## src/rtl/hazard_detection_unit.sv

```systemverilog
`default_nettype none
// ============================================================================
// Module      : hazard_detection_unit
// Description : Load-use stall / branch flush / memory-hold controller with
//               saturating event counters for a 5-stage pipeline.
// Revision    : 1.0 - initial release
// ============================================================================
module hazard_detection_unit #(
   parameter int CNT_W = 16,
   parameter int REG_W = 5
) (
   input  logic             clock,
   input  logic             reset_n,
   input  logic [REG_W-1:0] id_rs,
   input  logic [REG_W-1:0] id_rt,
   input  logic             id_uses_rt,
   input  logic             ex_mem_read,
   input  logic [REG_W-1:0] ex_rt,
   input  logic             branch_taken,
   input  logic             mem_busy,
   output logic             pc_write,
   output logic             if_id_write,
   output logic             if_id_flush,
   output logic             id_ex_bubble,
   output logic             pipe_freeze,
   output logic [1:0]       state,
   output logic [CNT_W-1:0] stall_count,
   output logic [CNT_W-1:0] flush_count
);

   typedef enum logic [1:0] {
      RUN   = 2'd0,
      STALL = 2'd1,
      FLUSH = 2'd2
   } state_t;

   localparam logic [CNT_W-1:0] c_cnt_one = {{(CNT_W-1){1'b0}}, 1'b1};
   localparam logic [CNT_W-1:0] c_cnt_max = {CNT_W{1'b1}};

   state_t           r_state;
   state_t           w_next_state;
   logic [CNT_W-1:0] r_stall_count;
   logic [CNT_W-1:0] r_flush_count;
   logic             w_load_use;
   logic             w_stall_inc;
   logic             w_flush_inc;

   assign w_load_use = ex_mem_read && (ex_rt != '0) &&
                       ((ex_rt == id_rs) || (id_uses_rt && (ex_rt == id_rt)));

   always_ff @(posedge clock or negedge reset_n) begin
      if (!reset_n) begin
         r_state       <= RUN;
         r_stall_count <= '0;
         r_flush_count <= '0;
      end else begin
         r_state <= w_next_state;
         if (w_stall_inc && (r_stall_count != c_cnt_max))
            r_stall_count <= r_stall_count + c_cnt_one;
         if (w_flush_inc && (r_flush_count != c_cnt_max))
            r_flush_count <= r_flush_count + c_cnt_one;
      end
   end

   always_comb begin
      pc_write     = 1'b1;
      if_id_write  = 1'b1;
      if_id_flush  = 1'b0;
      id_ex_bubble = 1'b0;
      pipe_freeze  = 1'b0;
      w_next_state = RUN;
      w_stall_inc  = 1'b0;
      w_flush_inc  = 1'b0;

      if (!reset_n) begin
         pc_write     = 1'b0;
         if_id_write  = 1'b0;
         id_ex_bubble = 1'b1;
      end else if (mem_busy) begin
         // Whole pipeline holds; an out-of-range state still recovers to RUN.
         pc_write    = 1'b0;
         if_id_write = 1'b0;
         pipe_freeze = 1'b1;
         case (r_state)
            STALL:   w_next_state = STALL;
            FLUSH:   w_next_state = FLUSH;
            default: w_next_state = RUN;
         endcase
      end else begin
         case (r_state)
            STALL: begin
               if (branch_taken) begin
                  if_id_flush  = 1'b1;
                  id_ex_bubble = 1'b1;
                  w_next_state = FLUSH;
                  w_flush_inc  = 1'b1;
               end
            end
            FLUSH: begin
               // EX holds a squashed bubble, so its branch/load info is stale.
               w_next_state = RUN;
            end
            default: begin
               if (branch_taken) begin
                  if_id_flush  = 1'b1;
                  id_ex_bubble = 1'b1;
                  w_next_state = FLUSH;
                  w_flush_inc  = 1'b1;
               end else if (w_load_use) begin
                  pc_write     = 1'b0;
                  if_id_write  = 1'b0;
                  id_ex_bubble = 1'b1;
                  w_next_state = STALL;
                  w_stall_inc  = 1'b1;
               end
            end
         endcase
      end
   end

   assign state       = r_state;
   assign stall_count = r_stall_count;
   assign flush_count = r_flush_count;

endmodule
`default_nettype wire

```

## config.mk

```make
export PLATFORM = ihp-sg13g2
export DESIGN_NAME = hazard_detection_unit
export DESIGN_NICKNAME = d
export VERILOG_FILES = /design/src/rtl/hazard_detection_unit.sv
export SDC_FILE = /design/constraint.sdc
export NUM_CORES = 1
export LEC_CHECK = 0
export BUFFER_PORTS_ARGS = -buffer_cell sg13g2_buf_2
export CAP_MARGIN = 10
export CORE_UTILIZATION = 45
export CTS_CLUSTER_DIAMETER = 40
export CTS_CLUSTER_SIZE = 6
export DETAILED_ROUTE_END_ITERATION = 6
export PLACE_DENSITY = 0.71
export SLEW_MARGIN = 10
export SYNTH_ARGS = -nofsm -noshare
export SYNTH_HDL_FRONTEND = slang
export SYNTH_SLANG_ARGS = --single-unit
```

## constraint.sdc

```tcl
create_clock -name clock -period 1.6 [get_ports clock]
set_input_delay 0.4 -clock clock [delete_from_list [all_inputs] [get_ports clock]]
set_output_delay 0.4 -clock clock [all_outputs]
set_load 0.01 [all_outputs]
```

[Word level (Yosys, flattened, before mapping)]
Index checks and enable logic that the tools add are counted.
Storage, ports and cells
  bits in writable memories: 0
  logic and storage cells: 46
  memory bits (read-only): 0
  latch bits: 0
  input bits: 21
  register bits: 34
  memories: 0
  output and inout bits: 39
Cells by class
  $add $sub $neg: 2
  multiplexer cells: 27
  shifts and indexed selects: 0
  $mul: 0
  equality and inequality tests: 6
  bitwise logic cells: 0
  divide/modulo/power cells: 0
  reduce and logical (&&, ||, !) cells: 8
  magnitude comparators: 0
Operators by type and width (count)
  16-bit by 1-bit adder with 16-bit output (second input constant): 2
  16-bit inequality test (second input constant): 2
  1-bit two-way mux: 20
  5-bit equality test: 2
  2-bit two-way mux: 4
  2-bit case mux with 2 select lines: 2
  1-bit logical AND: 5
  5-bit nonzero test: 1
  2-bit by 1-bit equality test with 1-bit output (second input constant): 1
  2-bit equality test (second input constant): 1
  1-bit case mux with 2 select lines: 1
  2-bit OR reduction: 1
  1-bit logical OR: 1

[Logic depth before layout (Yosys ltp)]
Gate-level depths: netlist of the first run.
  depth in word-level cells: 10
  mapped depth: 8
  depth with buffers taken out: 5

[Worst setup path before layout of the first run]
No wires, ideal clock.
  path type: input -> output
  from: input port ex_rt[3]
  to: output port pc_write
  setup slack: 0.059 ns
  data arrival time: 1.141 ns
  stages: 8
  required time: 1.200 ns
  path through: xor2_1 -> nor4_1 -> a22oi_1 -> buf_2 -> buf_4 -> nor2_1 -> nor2_1 -> buf_1
Between the ends
  cells in the longest elaborated chain, start to end: 9
  elaborated cells on any way between the ends: 12
Ends and longest elaborated chain
  start: declaration: RTL line 18  | input logic [REG_W-1:0] ex_rt,
  5-bit equality test: RTL line 49  | ((ex_rt == id_rs) || (id_uses_rt && (ex_rt == id_rt)));
  1-bit logical AND: RTL line 49
  1-bit logical OR: RTL line 49
  1-bit logical AND (*): RTL line 48  | assign w_load_use = ex_mem_read && (ex_rt != '0) &&
  1-bit two-way mux (*) (5 in series)
  end: declaration: RTL line 21  | output logic pc_write,
Every way passes the cells marked *; elsewhere a longest branch is shown, timed or not.

[Worst setup path after layout of the first run]
  from: input port id_rt[4]
  to: output port id_ex_bubble
Between the ends
  cells in the longest elaborated chain, start to end: 9
Ends and longest elaborated chain
  start: declaration: RTL line 15  | input logic [REG_W-1:0] id_rt,
  5-bit equality test: RTL line 49
  1-bit logical AND: RTL line 49
  1-bit logical OR: RTL line 49
  1-bit logical AND: RTL line 48
  1-bit two-way mux: RTL line 109  | end else if (w_load_use) begin
  1-bit two-way mux: RTL line 104  | if (branch_taken) begin
  1-bit case mux with 2 select lines: RTL line 90  | case (r_state)
  1-bit two-way mux: RTL line 79  | end else if (mem_busy) begin
  1-bit two-way mux: RTL line 75  | if (!reset_n) begin
  end: declaration: RTL line 24  | output logic id_ex_bubble,
Every way passes these cells.

==> results of run 1 <==
layer usage:
layer / up-vias / wire length [um] / track usage, %
Metal5: - / 0 / 0
Metal4: 0 / 107 / 0
Metal3: 22 / 2620 / 9.21
Metal2: 684 / 3910 / 17.3
Metal1: 859 / - / -
cells by family after synthesis:
group	Yosys count	share of synthesized area [%]
AO/OA/AOI/OAI	10	3.20
multiplexers	2	1.09
XOR/XNOR	36	15.6
buffers and inverters	16	3.37
AND/OR/NAND/NOR	89	26.9
flip-flops	34	49.8
power groups by stage:
stage / logic, mW / clock network (mW) / registers [mW]
finish: 0.220 / 0.415 / 1.27
floorplan: 0.0848 / 0 / 1.29
detailed placement: 0.211 / 0 / 1.29
global route: 0.241 / 0.471 / 1.28
global placement: 0.206 / 0 / 1.28
CTS: 0.213 / 0.429 / 1.27
state kept, by name, indices dropped and copies added, names as in the netlist:
register	flops
state	2
stall_count	16
flush_count	16
metrics by stage:
stage / hold WS (ns) / std cells / instance area [um^2] / util [%]
6_report: 0.290 / 279 / 4230 / 59.2
5_1_grt: 0.306 / 279 / 4230 / 59.2
4_1_cts: 0.290 / 277 / 4150 / 58.1
3_5_place_dp: 0.279 / 262 / 3980 / 55.8
3_3_place_gp: 0.276 / 262 / 3980 / 55.8
2_1_floorplan: 0.290 / 187 / 3340 / -
worst max-delay path, stage by stage:
cell,delay (ns)
buf_2,0.06
xor2_1,0.11
nor4_2,0.17
a22oi_1,0.11
nand2b_1,0.11
a22oi_1,0.09
buf_2,0.11
repair_timing:
| item | 4_1_cts | 5_1_grt |
|---|---|---|
| gates resized for setup | 1 | 7 |
| pin swaps | 1 | 6 |
| setup buffers | 0 | 2 |
| endpoints found under the setup margin | 3 | 3 |
layout by cell type (no fill, tap or decap), types with 3 or more instances in the layout:
cell,netlist,layout
buf_1,2,21
inv_1,10,16
nor4_1,13,12
nor2_2,1,3
buf_4,1,9
nor4_2,2,3
buf_8,0,3
nand4_1,6,6
nand2b_1,3,3
nor3_1,6,5
buf_2,2,58
a21oi_1,3,3
nand2_1,12,12
dfrbpq_1,34,34
nor2b_1,3,3
and4_1,6,6
and3_1,4,4
nand3_1,12,12
xor2_1,24,24
nor2_1,7,5
and2_1,5,5
or2_1,5,5
xnor2_1,12,12
how the worst max path moves through the flow:
stage | startpoint | endpoint | slack [ns] | cells past startpoint
after floorplan | ex_rt[3] | pc_write | 0.06 | 8
after CTS | ex_rt[1] | id_ex_bubble | 0.0003 | 7
after global routing | id_rt[4] | id_ex_bubble | -0.02 | 7
after detailed placement | ex_rt[1] | stall_count[1] | -0.008 | 8
after global placement | ex_rt[1] | stall_count[6] | -0.01 | 8
final | id_rt[4] | id_ex_bubble | 0.03 | 7
cell type report:
cell class / count / area (um^2)
clock inverters: 6 / 32.7
fillers: 387 / 2910
inverters: 11 / 65.3
flip-flops and latches: 34 / 1670
multi-input cells: 137 / 1590
repair buffers: 82 / 749
clock buffers: 9 / 131
==> results.py, run 1 <==
metrics = {
    "sta": {
        "slew_headroom_pct": 90.7,
        "drv_fanout": 0,
        "max_freq_ghz": 0.637,
        "fin_skew_ns": 0.00586,
        "fin_ws_ns": 0.0302,
        "setup_viol": 0,
        "hold_viol": 0,
        "period_minus_slack_ns": 1.57,
        "fin_crit_sh_pct": 98.1,
        "tns_ns": 0,
        "finalMaxSlewViolations": 0,
        "worstMarginPinSlew_ns": 0.232,
    },
    "placement": {
        "post-place-ws_ns": -0.00806,
        "hpwl_mm": 5.29,
        "io_buffers": 59,
        "gp_congestion": 0.481,
    },
    "layout": {
        "diodes": 0,
        "drive_gt1_share_pct": 28.7,
        "syn2layout_area_growth_pct": 26.7,
        "num-nets-final": 296,
    },
    "status": {
        "status": "finished, final reports clean",
    },
    "logic_synthesis": {
        "synth.avg_cell_area_um2": 17.9,
        "synth_common_cells": "dfrbpq_1 (34), xor2_1 (24), nor4_1 (13)",
        "synthesis.nets": 208,
        "ys_top_cells_by_area": "dfrbpq_1 (50%), xor2_1 (10%), xnor2_1 (5.2%)",
        "synth-seq-cells": 34,
        "synth_cell_types": 31,
        "synth_most_common_cell": "dfrbpq_1",
        "ys_seq_area_share_pct": 49.8,
        "synthCells": 187,
        "synth_top_area_share_pct": 49.8,
        "synth_ff_type": "dfrbpq_1",
        "synth_top_cell_by_area": "dfrbpq_1",
        "yosys_warnings": 1,
        "netlist_area_um2": 3340,
    },
    "power_and_ir_drop": {
        "internal_power_mw": 1.55,
        "seq_power_share_pct": 66.7,
        "finalPower_mw": 1.91,
        "switchingPower_mw": 0.352,
        "peakVddDrop_uv": 4570,
        "leakage_nw": 203,
        "clkPwrFrac_pct": 21.8,
        "switching_share_pct": 18.5,
        "p_per_area_nw_per_um2": 450,
        "power_frac_comb_pct": 11.6,
    },
    "setup_path": {
        "critPathRequiredTime_ns": 1.20,
        "crit_arrival_ns": 1.17,
        "start_kind": "input pin",
        "crit_type": "input pin to output port",
        "worst-r2r-cell-count": 5,
        "r2r-end": "stall_count[11]",
        "rrSetupSlack_ns": 0.35,
        "crit_path_end_kind": "output port",
        "regToRegStartpoint": "state[1]",
        "cp_max_fo": 2,
    },
    "routing": {
        "firstDrtPassIters": 4,
        "routed_wl_mm": 6.64,
        "drt_iter0_markers": 72,
        "vias_per_cell": 5.61,
        "drc": 0,
        "ant_nets": 0,
        "dr_total_vias": 1565,
        "wire_per_inst_um": 23.8,
    },
    "floorplanning": {
        "tap_cells": 0,
        "pin_count": 60,
        "rows": 22,
        "core_um2": 7150,
        "die_h_um": 121,
        "die_w_um": 121,
        "die_area_um2": 14700,
        "initial_core_util_pct": 46.8,
    },
    "hold_path": {
        "worstHoldPathCells": 1,
        "holdPathEnd": "stall_count[6]",
        "hold_path.class": "flip-flop to flip-flop",
        "hold_start": "stall_count[6]",
    },
    "clock_network": {
        "htree_levels": 3,
        "numCtsBuffers": 9,
        "cts_root_buf": "buf_4",
        "clock_latency_ns": 0.22,
        "cts_buffer_depth": 2,
        "clk_pin_slew_ns": 0.04,
        "cts.sinks": 34,
        "ctsHoldBuffers": 0,
        "cts_tree": "done",
    },
    "grt": {
        "grt_max_degree": 9,
        "grt_pass1_vias": 1652,
        "antenna_found_initial": 0,
        "globalRouteTotalUtil_pct": 6.38,
        "gr-total-overflow": 0,
        "grt_pass1_wl_mm": 10.4,
    },
    "job": {
        "max-cap-violations": 0,
    },
}
(Power assumes the default switching activity.)
==> run 2, diff against run 1 <==
--- a/config.mk
+++ b/config.mk
@@ -12,6 +12,7 @@
 export CTS_CLUSTER_SIZE = 6
 export DETAILED_ROUTE_END_ITERATION = 6
 export PLACE_DENSITY = 0.71
+export REMOVE_ABC_BUFFERS = 1
 export SLEW_MARGIN = 10
 export SYNTH_ARGS = -nofsm -noshare
 export SYNTH_HDL_FRONTEND = slang
==> run 2 against run 1 <==
Against the previous run: sequential cell count is the same; hold slack worse by 0.0043 ns; maximum frequency up 0.81%; utilization fell by 0.51 points; critical path depth rose by 1; final cell count decreased by 0.36%; first-iteration DRC count down 28%; clock skew down 0.00071 ns; sequential power barely moved; setup slack improved by 0.013 ns; register-to-register slack worse by 0.06 ns.
==> results.py, run 2 (synthesis results as in run 1) <==
metrics = {
    "floorplanning": {
        "die_area_um2": 14700,
        "initial_core_util_pct": 46.8,
        "die_w_um": 121,
        "rows": 22,
        "tap_cells": 0,
        "pin_count": 60,
        "die_h_um": 121,
        "core_um2": 7150,
    },
    "layout": {
        "num-nets-final": 295,
        "final_cell_mix": "buf_2 (60), dfrbpq_1 (34), xor2_1 (24), buf_1 (20), inv_1 (16)",
        "diodes": 0,
        "fillers": 396,
        "syn2layout_area_growth_pct": 25.6,
        "final_common_cell": "buf_2",
        "drive_gt1_share_pct": 28.8,
        "stdcell_area_um2": 4200,
    },
    "grt": {
        "grt_max_degree": 9,
        "gr-total-overflow": 0,
        "grt_pass1_wl_mm": 10.4,
        "antenna_found_initial": 0,
        "globalRouteTotalUtil_pct": 6.42,
        "grt_pass1_vias": 1699,
    },
    "sta": {
        "worstMarginPinSlew_ns": 0.226,
        "slew_headroom_pct": 91.0,
        "period_minus_slack_ns": 1.56,
        "finalMaxSlewViolations": 0,
        "setup_viol": 0,
        "fin_crit_sh_pct": 97.3,
        "drv_fanout": 0,
        "hold_viol": 0,
        "fin_skew_ns": 0.00516,
        "max_freq_ghz": 0.642,
        "fin_ws_ns": 0.0428,
        "holdWs_ns": 0.286,
    },
    "routing": {
        "drt_iter0_markers": 52,
        "drc": 0,
        "dr_total_vias": 1584,
        "routed_wl_mm": 6.61,
        "vias_per_cell": 5.70,
        "wire_per_inst_um": 23.8,
        "firstDrtPassIters": 4,
        "ant_nets": 0,
    },
    "clock_network": {
        "cts_root_buf": "buf_4",
        "numCtsBuffers": 9,
        "cts_buffer_depth": 2,
        "cts.sinks": 34,
        "cts_tree": "done",
        "clock_latency_ns": 0.23,
        "clk_pin_slew_ns": 0.04,
        "htree_levels": 3,
    },
    "power_and_ir_drop": {
        "finalPower_mw": 1.91,
        "p_per_area_nw_per_um2": 455,
        "peakVddDrop_uv": 3620,
        "leakage_nw": 205,
    },
    "job": {
        "max-cap-violations": 0,
    },
    "placement": {
        "hpwl_mm": 5.23,
        "dpl-instance-area_um2": 3980,
        "io_buffers": 59,
        "post-place-ws_ns": -0.00950,
        "gp_congestion": 0.483,
    },
    "setup_path": {
        "cp_max_fo": 3,
        "crit_type": "input pin to output port",
        "crit_arrival_ns": 1.16,
        "start_kind": "input pin",
        "critPathRequiredTime_ns": 1.20,
        "crit_path_end_kind": "output port",
    },
    "hold_path": {
        "hold_path.class": "flip-flop to flip-flop",
    },
    "status": {
        "status": "finished, final reports clean",
    },
}
run 2: cell count changes in the layout (fill, tap and decap cells not counted), sizes merged:
cell,before,now
buf,91,90
run 2: power by group:
group          internal, mW  switching, mW  total (mW)
combinational         0.105          0.108       0.213
clock                 0.217          0.210       0.427
sequential             1.23         0.0417        1.27
run 2: metrics by stage:
step / TNS, ns / instances / utilization (%)
after floorplan: -0.0521 / 182 / -
after global placement: 0 / 261 / 55.7
after detailed placement: -0.0165 / 261 / 55.7
after CTS: 0 / 276 / 58.0
after global routing: -0.0544 / 278 / 58.7
final: 0 / 278 / 58.7
run 2: metal layers:
layer   GRT usage, %  routed length, um  share of wire, %
Metal2          15.8               3570                54
Metal3          10.5               2990                45
Metal4             0                 42              0.64
Metal5             0                  0                 0
run 2: worst max-delay path: stages:
cell and delay (ns):
buf_2 0.07, xor2_1 0.11, nor4_2 0.15, a22oi_1 0.12, buf_2 0.11, nor2_2 0.05, nor2_2 0.04, buf_2 0.09
run 2: path summary, 6_finish.rpt:
| path | start | end | slack, ns | cells after the start |
|---|---|---|---|---|
| setup / recovery | ex_rt[1] | pc_write | 0.04 | 8 |
| hold / removal | stall_count[10] | stall_count[10] | 0.29 | 1 |
| setup reg to reg | state[1] | stall_count[11] | 0.29 | 7 |
| hold reg to reg | stall_count[10] | stall_count[10] | 0.29 | 1 |
| max in group asynchronous | reset_n | stall_count[10] | 0.55 | 4 |
| min in group asynchronous | reset_n | flush_count[1] | 0.52 | 2 |
run 2: final cells by class:
| type | count | area, um^2 | share of cell area [%] |
|---|---|---|---|
| clock buffer | 9 | 131 | 3.11 |
| clock inverter | 6 | 32.7 | 0.778 |
| inverter | 11 | 65.3 | 1.56 |
| multi-input combinational | 137 | 1590 | 37.9 |
| sequential | 34 | 1670 | 39.7 |
| timing repair buffer | 81 | 713 | 17.0 |
run 2: repair_timing:
action / 4_1_cts / 5_1_grt
setup buffers: 0 / 2
pin swaps: 0 / 4
hold buffers: 0 / 0
endpoints found under the hold margin: 0 / 0
endpoints found under the setup margin: 2 / 3
gates resized for setup: 1 / 5
==> run 3, diff against run 2 <==
--- a/config.mk
+++ b/config.mk
@@ -5,13 +5,14 @@
 export SDC_FILE = /design/constraint.sdc
 export NUM_CORES = 1
 export LEC_CHECK = 0
+export ABC_AREA = 1
 export BUFFER_PORTS_ARGS = -buffer_cell sg13g2_buf_2
 export CAP_MARGIN = 10
 export CORE_UTILIZATION = 45
 export CTS_CLUSTER_DIAMETER = 40
 export CTS_CLUSTER_SIZE = 6
 export DETAILED_ROUTE_END_ITERATION = 6
-export PLACE_DENSITY = 0.71
+export PLACE_DENSITY = 0.7
 export REMOVE_ABC_BUFFERS = 1
 export SLEW_MARGIN = 10
 export SYNTH_ARGS = -nofsm -noshare
==> run 3 against run 2 <==
Against the previous run: non-clock buffer count up 30; utilization up 5.2 points; global-route usage up 0.13 points; critical endpoint unchanged; largest power group unchanged.
==> results.py, run 3 <==
metrics = {
    "grt": {
        "globalRouteTotalUtil_pct": 6.54,
        "antenna_found_initial": 0,
        "gr-total-overflow": 0,
        "grt_pass1_vias": 2060,
        "grt_pass1_wl_mm": 11.7,
        "grt_max_degree": 9,
    },
    "logic_synthesis": {
        "synthCells": 259,
        "synth_top_area_share_pct": 44.2,
        "ys_top_cells_by_area": "dfrbpq_1 (44%), nand2_1 (9.2%), nand3_1 (8.9%)",
        "synth_ff_type": "dfrbpq_1",
        "synth_top_cell_by_area": "dfrbpq_1",
        "yosys_warnings": 1,
        "netlist_area_um2": 3770,
        "synth_most_common_cell": "nand2_1",
        "synth_cell_types": 20,
        "ys_seq_area_share_pct": 44.2,
        "synth_common_cells": "nand2_1 (48), nand3_1 (37), dfrbpq_1 (34)",
        "synth-seq-cells": 34,
        "synth.avg_cell_area_um2": 14.5,
    },
    "layout": {
        "diodes": 0,
        "stdcell_count": 377,
        "num-nets-final": 394,
        "syn2layout_area_growth_pct": 34.5,
        "drive_gt1_share_pct": 32.1,
        "final_cell_mix": "buf_2 (54), nand2_1 (44), buf_1 (42), nand3_1 (37), inv_1 (32)",
        "final_common_cell": "buf_2",
    },
    "routing": {
        "drc": 0,
        "firstDrtPassIters": 4,
        "vias_per_cell": 5.18,
        "ant_nets": 0,
        "dr_total_vias": 1951,
        "wire_per_inst_um": 20.2,
        "drt_iter0_markers": 82,
        "routed_wl_mm": 7.62,
    },
    "power_and_ir_drop": {
        "peakVddDrop_uv": 3000,
        "seq_power_share_pct": 63.6,
        "power_frac_comb_pct": 14.2,
        "switching_share_pct": 18.8,
        "p_per_area_nw_per_um2": 380,
        "clkPwrFrac_pct": 22.2,
        "internal_power_mw": 1.56,
        "switchingPower_mw": 0.362,
        "leakage_nw": 208,
        "finalPower_mw": 1.92,
    },
    "floorplanning": {
        "pin_count": 60,
        "core_um2": 7930,
        "initial_core_util_pct": 47.5,
        "die_area_um2": 16000,
        "rows": 23,
        "tap_cells": 0,
        "die_h_um": 126,
        "die_w_um": 126,
    },
    "placement": {
        "dp_cells": 341,
        "post-place-ws_ns": 0.0312,
        "gp_congestion": 0.582,
        "io_buffers": 59,
        "hpwl_mm": 5.59,
    },
    "clock_network": {
        "cts_tree": "done",
        "ctsHoldBuffers": 0,
        "cts.sinks": 34,
        "cts_root_buf": "buf_4",
        "clk_pin_slew_ns": 0.04,
        "cts_buffer_depth": 2,
        "clock_latency_ns": 0.22,
        "numCtsBuffers": 9,
        "htree_levels": 3,
    },
    "sta": {
        "holdWs_ns": 0.303,
        "setup_viol": 0,
        "fin_skew_ns": 0.00399,
        "drv_fanout": 0,
        "worstMarginPinSlew_ns": 0.257,
        "hold_viol": 0,
        "slew_headroom_pct": 89.7,
        "rsz0062_at_grt": "true",
        "period_minus_slack_ns": 1.55,
        "fin_crit_sh_pct": 96.8,
        "fin_ws_ns": 0.0509,
        "max_freq_ghz": 0.646,
        "finalMaxSlewViolations": 0,
        "tns_ns": 0,
    },
    "hold_path": {
        "worstHoldPathCells": 2,
        "hold_path.class": "flip-flop to flip-flop",
    },
    "setup_path": {
        "crit_arrival_ns": 1.15,
        "cp_max_fo": 2,
        "crit_path_end_kind": "output port",
        "crit_type": "input pin to output port",
        "critPathRequiredTime_ns": 1.20,
        "worst-r2r-cell-count": 11,
        "start_kind": "input pin",
    },
    "job": {
        "max-cap-violations": 0,
    },
    "status": {
        "status": "finished, final reports clean",
    },
}
-- run 3: cell types whose count changed after synthesis, moves of 5 or more --
| cell | before | now |
|---|---|---|
| xnor2_1 | 12 | 17 |
| nand2_2 | 1 | 25 |
| nor4_1 | 13 | 0 |
| nand2_1 | 12 | 48 |
| o21ai_1 | 2 | 9 |
| inv_1 | 10 | 27 |
| nor3_2 | 1 | 7 |
| nand3_1 | 12 | 37 |
| xor2_1 | 24 | 7 |
| or2_1 | 5 | 0 |
| nor2b_1 | 3 | 11 |
| and4_1 | 6 | 0 |
-- run 3: logic make-up (layout without fill, tap and decap cells) --
| logic type | count (synthesis) | count (layout) | share of synthesized area (%) |
|---|---|---|---|
| DFF | 34 | 34 | 44.2 |
| buffers and inverters | 35 | 153 | 6.50 |
| AOI/OAI and AO/OA | 16 | 16 | 3.85 |
| xor gates and xnor gates | 24 | 24 | 9.25 |
| and+or+nand+nor | 150 | 150 | 36.2 |
-- run 3: per-stage QoR --
| step | instance area, um^2 | utilization, % |
|---|---|---|
| after floorplan | 3670 | - |
| after global placement | 4480 | 56.5 |
| after detailed placement | 4480 | 56.5 |
| after CTS | 4640 | 58.5 |
| after global routing | 5070 | 63.9 |
| final | 5070 | 63.9 |
-- run 3: power by group through the flow --
stage          clock [mW]  combinational [mW]  sequential (mW)
6_report            0.428               0.273             1.22
5_1_grt             0.483               0.298             1.23
2_1_floorplan           0               0.101             1.25
3_3_place_gp            0               0.231             1.23
3_5_place_dp            0               0.233             1.23
4_1_cts             0.443               0.235             1.22
-- run 3: path summary, 6_finish.rpt --
check                                    start               to  slack, ns
max in group asynchronous              reset_n  flush_count[15]       0.71
min in group asynchronous              reset_n   flush_count[0]       0.40
worst min-delay path            stall_count[3]   stall_count[3]       0.30
worst max register to register  flush_count[0]   flush_count[2]       0.07
worst max-delay path                  id_rs[3]         pc_write       0.05
worst min register to register  stall_count[3]   stall_count[3]       0.30
-- run 3: metal layers --
metal	vias to the layer above	global-route usage, %	wire (um)
Metal5	-	0	0
Metal4	0	0	118
Metal3	15	10.9	3300
Metal2	844	15.9	4200
Metal1	1092	-	-
-- run 3: final cells by class --
cell class | count | area (um^2)
inverter | 27 | 149
sequential | 34 | 1670
timing repair buffer | 111 | 1200
multi-input combinational | 190 | 1870
fill | 442 | 2860
clock buffer | 9 | 131
clock inverter | 6 | 32.7
-- run 3: repair_timing --
| item | in CTS | in global routing |
|---|---|---|
| setup endpoints to repair | 0 | 24 |
| resized for setup | 0 | 31 |
| setup buffers | 0 | 22 |
| hold endpoints to repair | 0 | 0 |
-- run 3: critical path, stage by stage --
cell and delay [ns]:
buf_16 0.05, xnor2_1 0.08, nor2b_1 0.11, nand4_1 0.10, o21ai_1 0.08, nand3_1 0.13, nor2b_2 0.11, buf_2 0.09
